<file path="src/rtl/lfsr_multi_pipe.sv">
`default_nettype none
// ============================================================================
// Module   : lfsr_multi_pipe
// Brief    : NCH Fibonacci LFSRs on one shared input bit stream; the XOR of the
//            bits shifted out of all channels is queued in a DEPTH-entry FIFO.
// Revision : 1.0 - initial release
// ============================================================================
module lfsr_multi_pipe #(
    parameter int             LN    = 8,
    parameter logic [LN-1:0]  TAPS  = LN'(45),
    parameter int             NCH   = 2,
    parameter logic [LN-1:0]  INIT  = LN'(1),
    parameter int             DEPTH = 4,
    parameter int             CNTW  = 16,
    localparam int            SW    = (NCH > 1) ? $clog2(NCH) : 1
) (
    input  logic                CLK,
    input  logic                nRST,
    input  logic                shiftBit__ENA,
    input  logic                shiftBit_v,
    output logic                shiftBit__RDY,
    input  logic                seed__ENA,
    input  logic [SW-1:0]       seed_ch,
    input  logic [LN-1:0]       seed_v,
    output logic                seed__RDY,
    output logic                outBit,
    output logic                outBit__RDY,
    input  logic                outDeq__ENA,
    output logic                outDeq__RDY,
    output logic [CNTW-1:0]     shiftCount,
    output logic [NCH*LN-1:0]   chState
);

    localparam int             AW      = $clog2(DEPTH);
    localparam logic [AW:0]    C_FULL  = (AW+1)'(DEPTH);
    localparam logic [AW:0]    C_ONE   = (AW+1)'(1);

    logic [NCH-1:0]   w_msb;
    logic             w_push;
    logic             w_pop;
    logic             w_comb;
    logic [AW-1:0]    r_wr;
    logic [AW-1:0]    r_rd;
    logic [AW:0]      r_occ;
    logic [AW:0]      w_occ_nxt;
    logic             r_not_full;
    logic             r_not_empty;
    logic [DEPTH-1:0] r_mem;
    logic [CNTW-1:0]  r_cnt;

    assign w_push = shiftBit__ENA & r_not_full;
    assign w_pop  = outDeq__ENA & r_not_empty;

    generate
        for (genvar c = 0; c < NCH; c++) begin : g_ch
            logic [LN-1:0] r_s;
            logic          w_fb;
            logic          w_seed_hit;

            assign w_fb       = (^(r_s & TAPS)) ^ shiftBit_v;
            assign w_seed_hit = seed__ENA && (seed_ch == SW'(c));
            assign w_msb[c]   = r_s[LN-1];
            assign chState[c*LN +: LN] = r_s;

            // A seed overrides a same-cycle shift; the shifted-out bit still
            // comes from the pre-seed state through w_msb.
            always_ff @(posedge CLK or negedge nRST) begin
                if (!nRST) begin
                    r_s <= INIT;
                end else if (w_seed_hit) begin
                    r_s <= seed_v;
                end else if (w_push) begin
                    r_s <= {r_s[LN-2:0], w_fb};
                end
            end
        end
    endgenerate

    assign w_comb = ^w_msb;

    always_comb begin
        w_occ_nxt = r_occ;
        case ({w_push, w_pop})
            2'b10:   w_occ_nxt = r_occ + C_ONE;
            2'b01:   w_occ_nxt = r_occ - C_ONE;
            default: w_occ_nxt = r_occ;
        endcase
    end

    // Ready flags are registered from the next occupancy so they never see ENA
    // combinationally.
    always_ff @(posedge CLK or negedge nRST) begin
        if (!nRST) begin
            r_wr        <= '0;
            r_rd        <= '0;
            r_occ       <= '0;
            r_not_full  <= 1'b1;
            r_not_empty <= 1'b0;
            r_cnt       <= '0;
        end else begin
            r_occ       <= w_occ_nxt;
            r_not_full  <= (w_occ_nxt != C_FULL);
            r_not_empty <= (w_occ_nxt != '0);
            if (w_push) begin
                r_wr  <= r_wr + 1'b1;
                r_cnt <= r_cnt + CNTW'(1);
            end
            if (w_pop) begin
                r_rd <= r_rd + 1'b1;
            end
        end
    end

    always_ff @(posedge CLK) begin
        if (w_push) begin
            r_mem[r_wr] <= w_comb;
        end
    end

    assign outBit        = r_not_empty & r_mem[r_rd];
    assign outBit__RDY   = r_not_empty;
    assign outDeq__RDY   = r_not_empty;
    assign shiftBit__RDY = r_not_full;
    assign seed__RDY     = 1'b1;
    assign shiftCount    = r_cnt;

endmodule
`default_nettype wire

</file>
<file path="config.mk">
export PLATFORM = asap7
export DESIGN_NAME = lfsr_multi_pipe
export DESIGN_NICKNAME = d
export VERILOG_FILES = /design/src/rtl/lfsr_multi_pipe.sv
export SDC_FILE = /design/constraint.sdc
export NUM_CORES = 1
export LEC_CHECK = 0
export BUFFER_PORTS_ARGS = -buffer_cell BUFx2_ASAP7_75t_R
export CAP_MARGIN = 15
export CORE_MARGIN = 1
export CORE_UTILIZATION = 50
export CORNER = BC
export DETAILED_ROUTE_END_ITERATION = 6
export PLACE_DENSITY = 0.8
export SLEW_MARGIN = 0
export SYNTH_ARGS = -nofsm -noshare
export SYNTH_HDL_FRONTEND = slang
export SYNTH_SLANG_ARGS = --single-unit
</file>
<file path="constraint.sdc">
# times in ps, capacitances in fF
create_clock -name CLK -period 240 [get_ports CLK]
set_input_delay 72 -clock CLK [delete_from_list [all_inputs] [get_ports CLK]]
set_output_delay 72 -clock CLK [all_outputs]
set_load 1 [all_outputs]
</file>
# Word level (Yosys, flattened, before mapping)
# Cells that the tools add are included.
[word_totals]
ff_bits = 45
inputBits = 15
output_inout_bits = 37
[classes]
n_addsub = 5
n_lt_le_gt_ge = 3
eq_ne = 3
n_mux = 10
bitwise = 6
n_reduce_logical = 9
[op_table]
columns = ["op", "n"]
rows = [
  ["$mux 8", 4],
  ["$add 16x1->16 const B", 1],
  ["$reduce_xor 8->1", 2],
  ["$lt 2x3->1 const B", 2],
  ["$pmux 3 s2", 1],
  ["$add 2x1->2 const B", 2],
  ["$bwmux 4", 1],
  ["$reduce_bool 2->1", 2],
  ["$add 3x1->3 const B", 1],
  ["$and 1x1->1", 3],
  ["$logic_and 1x1->1", 3],
  ["$ne 3x3->1 const B", 1],
  ["$reduce_bool 3->1", 1],
  ["$sub 3x1->3 const B", 1],
  ["$bmux 1 s2", 1],
  ["$demux 1 s2", 1],
  ["$eq 2x1->1 const B", 1],
  ["$eq 2x2->1 const B", 1],
  ["$ge 2x1->1 const B", 1],
  ["$mux 1", 2],
  ["$reduce_xor 2->1", 1],
  ["$xor 1x1->1", 2],
  ["$not 1->1", 1],
]

# Longest topological paths before layout
# Gate-level depths: netlist (run 1).
[logic_depth]
ltp_word = 5
mapped_depth = 10

# Worst setup path before layout (run 1)
# Ideal clock, no wire load.
[synth_path]
kind = "input to register"
startpoint = "input port shiftBit__ENA"
endpoint = "register r_cnt[15], in the netlist shiftCount[15]"
setup_time_ps = 15.2
t_arrival_ps = 231.1
t_required_ps = 224.8
setup_slack_ps = -6.4
path_stages = 7
path_cell_list = "BUFx6f > INVx2 > OR5x1 > OR5x1 > BUFx3 > OR5x1 > XNOR2x1"
[synth_via]
elab_chain_len = 1
[synth_rtl]
columns = ["item", "line", "source"]
rows = [
  ["start: declaration", "19", "input logic shiftBit__ENA,"],
  ["$and 1x1->1", "51", "assign w_push = shiftBit__ENA & r_not_full;"],
  ["end signal: assignment", "106", "r_cnt <= r_cnt + CNTW'(1);"],
  ["end: declaration", "49", "logic [CNTW-1:0] r_cnt;"],
]
# Every way passes these cells.
# A chain may end at the register's enable or synchronous reset.

# Final worst setup path (run 1)
[layout_path]
startpoint = "register r_rd[1]"
endpoint = "output port outBit"
[layout_via]
elab_chain_len = 3
[layout_rtl]
columns = ["item", "line", "source"]
rows = [
  ["start: declaration", "43", "logic [AW-1:0] r_rd;"],
  ["start signal: assignment", "109", "r_rd <= r_rd + 1'b1;"],
  ["$bmux 1 s2", "120", "assign outBit = r_not_empty & r_mem[r_rd];"],
  ["$mux 1 (not written as such)", "120", ""],
  ["$and 1x1->1", "120", ""],
  ["end: declaration", "26", "output logic outBit,"],
]
# Every way passes these cells. The select of a mux whose other input is x is not followed.

==> run_results.csv, run 1 <==
group,metric,value,unit
run_status,status,"finished clean",
clock_network,holdBufCountCts,0,
clock_network,cts.clk_slew.worst_paths,27,ps
grt,grt_max_degree,29,
place,dpl.hpwl,480,um
place,place_ws,-1.75,ps
critical_path,worstSetupEndpointType,"output port",
finish,area_growth,23.7,%
grt,grt-ovfl-total,0,
timing,skew,3.81,ps
die,io_pins,52,
place,place_congestion,0.511,
clock_network,clock_sink_count,45,
timing,maxSlewViolCount,0,
grt,grt_pass1_wl,1030,um
clock_network,tritoncts,"built",
min_path,hold_class,"in2async",
grt,use_m2,14.9,%
die,core_area,66.9,um^2
timing,fin_crit_sh,96.5,%
timing,whs,40.0,ps
finish,fin_area,43.0,um^2
critical_path,cp_max_fo,5,
finish,drive_gt1_share,38.8,%
timing,finalHoldViolCount,0,
routing,drc_errors,0,
die,rows,30,
synthesis,ys_types,28,
pwr,ir_drop,6.62,mV
timing,worst_slack,8.37,ps
critical_path,cp-start-kind,"register",
synthesis,ys_ff_latch,45,
finish,nets,356,
clock_network,cts_root_buf,"BUFx2",
finish,diodes,0,
timing,worst_slew_pin_slew,102,ps
routing,wl_per_cell,1.51,um
synthesis,yosys_warnings,1,
clock_network,cts_buffers,5,
critical_path,required,168,ps
synthesis,synthesis.instances,237,
routing,drt-total-wl,602,um
timing,slew_headroom,68.0,%
routing,viasPerCell,5.99,
job,drv_cap,0,
timing,fin_crit,232,ps
pwr,power_density,30600,nW/um^2
timing,setup_viol_count_final,0,
grt,grt.total_usage,7.16,%
pwr,leakage,0.0214,uW
grt,gr-usage-m3,15.1,%
grt,grt_pass1_vias,2354,
routing,vias,2397,
die,die_area,107,um^2
place,place_area,42.3,um^2
clock_network,cts_resized,0,
die,dieWidth,10.3,um
die,die_h,10.3,um
critical_path,worstPathArrival,160,ps
place,io_buffers,50,
clock_network,htreeDepth,2,
timing,rsz0062_at_grt,"false",
timing,max_freq,4320,MHz
routing,firstDrtPassIters,3,
clock_network,insertion_delay,40,ps
routing,drt_iter0_drc,22,
grt,top_usage_layer,"M3",
clock_network,cts_buffer_depth,2,
clock_network,postCtsSetupBuffers,0,
critical_path,critPathKind,"reg2out",
routing,final_antenna_net_count,0,
critical_path,reg2reg_depth,5,
synthesis,syn-cell-area,34.8,um^2
synthesis,ys_seq_area_share,48.1,%
synthesis,avgSynthCellArea,0.147,um^2
grt,grt_util_m4,2.88,%
die,start_util,51.9,%
## flip-flops by register name, indices dropped and copies added (netlist names)
name	count
r_occ	3
outBit__RDY	1
shiftCount	16
g_ch.r_s	16
shiftBit__RDY	1
r_wr	2
r_rd	2
r_mem	4
## synth_stat cells, drive strengths merged
library cell  count  area, um^2
OAI21             4       0.467
DFFHQN            4        1.17
NOR2              4       0.350
OA211            17        1.98
AO21             32        2.80
OR5               3       0.350
TIEHI             1      0.0437
AND2              8       0.700
OR4               2       0.204
FA                1       0.204
OR2               5       0.437
OR3               7       0.612
AOI21             2       0.233
AND3              7       0.612
INV              47        2.07
NAND3             1       0.160
DFFASRHQN        41        15.5
AO32              1       0.117
XOR2              1       0.160
XNOR2            29        4.68
NAND2             8       0.700
OA21              4       0.408
NOR3              1       0.160
BUF               7       0.598
## cells in the final DEF (no fill, tap or decap), types with 5 or more instances in the layout
cell type	netlist	routed
AND2x2	8	8
AND3x1	7	7
AO21x1	32	32
BUFx2	5	56
BUFx3	1	12
DFFASRHQNx1	41	41
INVx1	46	46
NAND2x1	8	8
OA211x2	17	17
OR2x2	5	5
OR3x1	7	7
TIEHIx1	1	42
XNOR2x2	27	27
## per-stage QoR
step	power, uW	instances	TNS (ps)	utilization [%]
2_1_floorplan	1040	278	-7.15	-
3_3_place_gp	1190	392	0	63.3
3_5_place_dp	1190	392	-1.75	63.3
4_1_cts	1320	399	0	64.1
5_1_grt	1360	400	0	64.2
6_report	1320	400	0	64.2
## critical path: stages (launching register included)
cell	delay, ps
DFFASRHQNx1	57
NAND2x1	8
OA211x2	25
OA21x2	17
BUFx2	13
## path summary, 6_finish.rpt
kind | start | end | slack (ps)
min in group CLK | shiftCount[15] | shiftCount[15] | 42
worst max register to register | shiftCount[1] | shiftCount[12] | 26
max in group asynchronous | nRST | shiftCount[4] | 137
worst max-delay path | r_rd[1] | outBit | 8
worst min register to register | shiftCount[15] | shiftCount[15] | 42
worst min-delay path | nRST | shiftCount[6] | 40
## cell type report
class / instances / area [um^2]
clock buffer: 7 / 0.554
fill: 376 / 23.9
inverter: 47 / 2.10
multi-input combinational: 137 / 15.3
sequential: 45 / 16.7
tap: 60 / 1.75
tie: 42 / 1.84
timing repair buffer: 62 / 4.69
## kinds of logic after synthesis
kind of cell | after synthesis | share of synthesized area [%]
flops | 45 | 48.1
other cells | 1 | 0.126
compound gates | 60 | 17.3
buf+inv | 54 | 7.68
xor+xnor | 30 | 13.9
simple gates | 46 | 12.3
fa+ha+maj | 1 | 0.587
## metal layers
| metal | part of all wire (%) | up-vias | routed length (um) |
|---|---|---|---|
| M7 | 0 | - | 0 |
| M6 | 0 | 0 | 0 |
| M5 | 3.0 | 0 | 18 |
| M4 | 9.1 | 26 | 55 |
| M3 | 51 | 135 | 308 |
| M2 | 36 | 1315 | 219 |
| M1 | - | 921 | - |
## report_power, final
group	switching (uW)	internal, uW	total [uW]
Combinational	259	395	654
Sequential	104	429	533
Clock	84.1	43.6	128
Total	447	868	1320
Power figures use the tool's default switching activity.
==> inputs of run 2 (changes only) <==
ABC_AREA = 1   (was default)
CORE_UTILIZATION = 51   (was 50)
PLACE_DENSITY = 0.81   (was 0.8)
==> run_results.csv, run 2 <==
group,metric,value,unit
timing,fin_crit_sh,96.7,%
clock_network,holdBufCountCts,0,
routing,viasPerCell,5.87,
routing,wl_per_cell,1.43,um
clock_network,cts.clk_slew.worst_paths,27,ps
routing,firstDrtPassIters,4,
timing,rsz0062_at_grt,"false",
critical_path,worstSetupEndpointType,"output port",
routing,drc_errors,0,
routing,final_antenna_net_count,0,
synthesis,synth_area_leaders,"DFFASRHQNx1 43%, XOR2x2 8.9%, NOR2x1 6.1%",
synthesis,synth_top_area_cell,"DFFASRHQNx1",
critical_path,startpoint,"r_rd[0]",
finish,mostFrequentLayoutCells,"56 x BUFx2, 46 x INVx1, 42 x TIEHIx1, 41 x DFFASRHQNx1, 25 x NOR2x1",
critical_path,required,168,ps
synthesis,ys_ff_latch,45,
timing,skew,4.66,ps
timing,finalHoldViolCount,0,
critical_path,cp-start-kind,"register",
clock_network,tritoncts,"built",
finish,fin_area,44.0,um^2
routing,vias,2364,
finish,area_growth,22.1,%
synthesis,ys_types,27,
finish,final_common_cell,"BUFx2",
critical_path,critPathKind,"reg2out",
die,die_area,108,um^2
pwr,total_power,1270,uW
synthesis,synth_common_cells,"47 x INVx1, 41 x DFFASRHQNx1, 25 x NOR2x1, 20 x XOR2x2, 18 x AND3x1",
timing,tns,0,ps
critical_path,r2r-end,"outBit__RDY",
grt,grt_max_degree,33,
critical_path,reg2reg_slack,37,ps
grt,grt-ovfl-total,0,
critical_path,rr_startpoint,"outBit__RDY",
timing,worst_slew_pin_slew,114,ps
clock_network,htreeDepth,2,
place,dpl.hpwl,472,um
die,dieWidth,10.4,um
die,start_util,53.2,%
clock_network,cts_resized,0,
die,die_h,10.4,um
synthesis,async_reset_ff_share,91.1,%
critical_path,worstPathArrival,160,ps
synthesis,ys_seq_area_share,46.3,%
finish,drive_gt1_share,32.4,%
place,place_congestion,0.515,
synthesis,synth_flop_cell,"DFFASRHQNx1",
grt,grt.total_usage,6.89,%
synthesis,avgSynthCellArea,0.147,um^2
finish,fin_util,64.9,%
timing,max_freq,4310,MHz
pwr,power_density,28900,nW/um^2
finish,seq_area,16.7,um^2
die,rows,30,
clock_network,postCtsSetupBuffers,0,
routing,drt-total-wl,577,um
grt,grt_pass1_wl,978,um
finish,stdcell_count,403,
finish,diodes,0,
finish,nets,358,
run_status,status,"finished clean",
synthesis,synthesis.instances,246,
routing,drt_iter0_drc,62,
clock_network,clock_sink_count,45,
synthesis,yosysTopAreaCellShare,43.1,%
die,io_pins,52,
job,drv_cap,0,
place,place_inst,395,
synthesis,yosys_warnings,1,
timing,fin_crit,232,ps
grt,grt_pass1_vias,2289,
min_path,hold_depth,1,
finish,fill_cells,381,
timing,slew_headroom,64.3,%
pwr,leakage,0.0220,uW
finish,multiInputGateArea,16.5,um^2
place,io_buffers,50,
min_path,hp-start,"shiftCount[12]",
synthesis,syn-cell-area,36.1,um^2
critical_path,reg2reg_depth,10,
timing,setup_viol_count_final,0,
timing,maxSlewViolCount,0,
place,place_area,43.1,um^2
min_path,hold_class,"reg2reg",
clock_network,cts_root_buf,"BUFx2",
synthesis,yosysMostFrequentCell,"INVx1",
clock_network,cts_buffer_depth,2,
die,core_area,67.8,um^2
clock_network,cts_buffers,5,
min_path,holdPathEnd,"shiftCount[12]",
critical_path,cp_max_fo,4,
pwr,ir_drop,7.17,mV
clock_network,insertion_delay,41,ps
[run 2: cell families after synthesis]
logic type	after synthesis	synth area share (%)
simple gates	78	21.0
buf+inv	57	7.68
flops	45	46.3
compound gates	38	12.7
xor+xnor	26	11.6
fa+ha+maj	1	0.566
other cells	1	0.121
[run 2: critical path: stages (launching register included)]
cell,delay (ps)
DFFASRHQNx1,58
AO21x1,21
AO21x1,17
AOI21x1,9
BUFx2,15
[run 2: worst max path at each step]
stage,cells after the start,end,slack [ps]
finish,4,outBit,8
CTS,5,outBit,4
global placement,11,outBit__RDY,8
detailed placement,11,outBit__RDY,4
floorplan,10,outBit__RDY,22
global route,5,outBit,1
[run 2: routing by layer]
metal / vias up / track usage [%] / wire [um]
M1: 919 / - / -
M2: 1277 / 14.7 / 205
M3: 131 / 13.8 / 287
M4: 37 / 2.77 / 55
M5: 0 / 2.61 / 29
M6: 0 / 0 / 0
M7: - / 0 / 0
[run 2: cell type report]
| cell class | count | share of cell area (%) |
|---|---|---|
| flip-flops and latches | 45 | 37.9 |
| well taps | 60 | 3.97 |
| tie cells | 42 | 4.17 |
| inverters | 52 | 5.43 |
| clock buffers | 8 | 2.05 |
| multi-input cells | 143 | 37.5 |
| repair buffers | 53 | 8.87 |
[run 2: report_power, final]
| part | switching, uW | leakage, uW | internal [uW] |
|---|---|---|---|
| Clock | 89.8 | 0.000718 | 90.1 |
| Sequential | 89.3 | 0.00535 | 402 |
| Combinational | 276 | 0.0160 | 324 |
| Total | 455 | 0.0220 | 816 |
[run 2: per-stage QoR]
step | worst slack (ps) | hold WS (ps)
floorplan | 21.6 | 38.3
CTS | 3.63 | 40.3
global placement | 8.29 | 39.8
global route | 1.02 | 39.5
detailed placement | 4.23 | 40.1
finish | 7.87 | 40.6
==> inputs of run 3 (changes only) <==
CELL_PAD_IN_SITES_DETAIL_PLACEMENT = 1   (was default)
CELL_PAD_IN_SITES_GLOBAL_PLACEMENT = 1   (was default)
CORE_UTILIZATION = 41   (was 51)
==> run_results.csv, run 3 (synthesis gave the netlist of run 2 again) <==
group,metric,value,unit
finish,fin_area,44.2,um^2
routing,wl_m4,77,um
critical_path,required,168,ps
clock_network,cts_root_buf,"BUFx2",
routing,final_antenna_net_count,0,
timing,max_freq,4330,MHz
critical_path,path_cells,"INVx2 -> AO21x1 -> AO21x1 -> AOI21x1 -> BUFx2",
routing,viasPerCell,5.68,
place,dpl.hpwl,519,um
place,place_inst,403,
job,drv_cap,0,
die,core_area,85.8,um^2
clock_network,holdBufCountCts,0,
grt,grt_max_degree,29,
timing,finalHoldViolCount,0,
finish,final_common_cell,"BUFx2",
die,rows,34,
routing,drt-m2-wl,242,um
finish,multiInputGateArea,16.5,um^2
routing,drt-total-wl,652,um
finish,fill_cells,612,
pwr,ir_drop,6.19,mV
die,start_util,42.0,%
routing,wl_per_cell,1.57,um
critical_path,cpMostUsedCell,"AO21x1",
timing,skew,4.91,ps
grt,grt_pass1_vias,2326,
min_path,hp-start,"shiftCount[12]",
timing,fin_crit_sh,96.3,%
die,die_area,129,um^2
routing,wl_m3,309,um
timing,maxSlewViolCount,0,
critical_path,timing.critical_path.buf_inv,2,
finish,nets,361,
timing,tns,0,ps
place,place_congestion,0.539,
routing,firstDrtPassIters,4,
timing,slew_headroom,68.4,%
critical_path,cp-start-kind,"register",
clock_network,htreeDepth,2,
finish,diodes,0,
pwr,power_density,28100,nW/um^2
routing,vias,2353,
clock_network,cts_buffer_depth,2,
timing,setup_viol_count_final,0,
critical_path,crit_family,"flip-flops",
die,dieWidth,11.4,um
routing,drc_errors,0,
grt,grt_pass1_wl,1070,um
min_path,hold_class,"reg2reg",
pwr,leakage,0.0218,uW
grt,grt.total_usage,6.54,%
critical_path,cp_slowest_cell,"DFFASRHQNx1",
clock_network,cts_buffers,5,
pwr,total_power,1240,uW
finish,fin_util,51.5,%
finish,drive_gt1_share,32.9,%
timing,worst_slew_pin_slew,101,ps
finish,seq_area,16.7,um^2
critical_path,critPathKind,"reg2out",
critical_path,cp_max_fo,4,
finish,stdcell_count,414,
run_status,status,"finished clean",
place,place_area,43.3,um^2
critical_path,reg2reg_slack,39,ps
clock_network,clock_sink_count,45,
critical_path,worstSetupEndpointType,"output port",
critical_path,startpoint,"r_rd[1]",
critical_path,slowest_delay,50,ps
clock_network,insertion_delay,41,ps
finish,mostFrequentLayoutCells,"58 x BUFx2, 46 x INVx1, 42 x TIEHIx1, 41 x DFFASRHQNx1, 25 x NOR2x1",
die,io_pins,52,
timing,fin_crit,231,ps
critical_path,worstPathArrival,159,ps
critical_path,rr_startpoint,"outBit__RDY",
die,die_h,11.4,um
place,io_buffers,50,
routing,drt_iter0_drc,38,
finish,area_growth,22.6,%
clock_network,cts.clk_slew.worst_paths,29,ps
grt,grt-ovfl-total,0,
clock_network,tritoncts,"built",
==> run 3: changes by cell type in the layout (fill, tap and decap cells not counted) <==
| cell | before | now |
|---|---|---|
| BUFx12 | 2 | 0 |
| BUFx2 | 56 | 58 |
| BUFx3 | 3 | 6 |
==> run 3: area by class of cell <==
| cell class | count | share of cell area, % |
|---|---|---|
| Sequential cell | 45 | 37.8 |
| Multi-Input combinational cell | 143 | 37.4 |
| Timing Repair Buffer | 56 | 9.43 |
| Inverter | 52 | 5.41 |
| Tap cell | 68 | 4.49 |
| Tie cell | 42 | 4.16 |
| Clock buffer | 8 | 1.32 |
==> run 3: per-layer routing <==
layer,global-route usage [%],part of all wire [%],up-vias
M7,0,0,-
M3,12.7,47,130
M4,3.48,12,23
M1,-,-,923
M6,0,0,0
M2,14.2,37,1277
M5,1.72,3.4,0
==> run 3: what timing repair did <==
item                       in CTS  in global routing
setup endpoints to repair       0                  1
gates resized for setup         0                  1
setup buffers                   0                  3
==> run 3: per-stage QoR <==
| stage | hold slack [ps] | setup slack [ps] |
|---|---|---|
| after CTS | 40.7 | 1.27 |
| final | 40.2 | 8.91 |
| after global placement | 39.7 | 8.02 |
| after floorplan | 38.3 | 21.6 |
| after global routing | 41.8 | -0.141 |
| after detailed placement | 40.5 | 5.05 |
==> run 3: power by group <==
group | total [uW] | switching (uW) | internal (uW)
registers | 491 | 89.5 | 402
clock network | 133 | 88.7 | 44.2
logic | 619 | 283 | 336
==> run 3: worst reg2reg max path, delay by kind of cell (launching register included) <==
kind | cells | stage delay, ps
AOI/OAI and AO/OA | 2 | 27
DFF | 1 | 56
xor gates and xnor gates | 1 | 28
adders and majority gates | 1 | 23
and+or+nand+nor | 3 | 27
buffers and inverters | 3 | 31
==> run 3: final timing paths <==
check / end / cells past startpoint
min in group asynchronous: r_rd[1] / 1
max reg2reg: outBit__RDY / 10
min: shiftCount[12] / 1
min reg2reg: shiftCount[12] / 1
max in group asynchronous: g_ch[0].r_s[2] / 2
max: outBit / 5
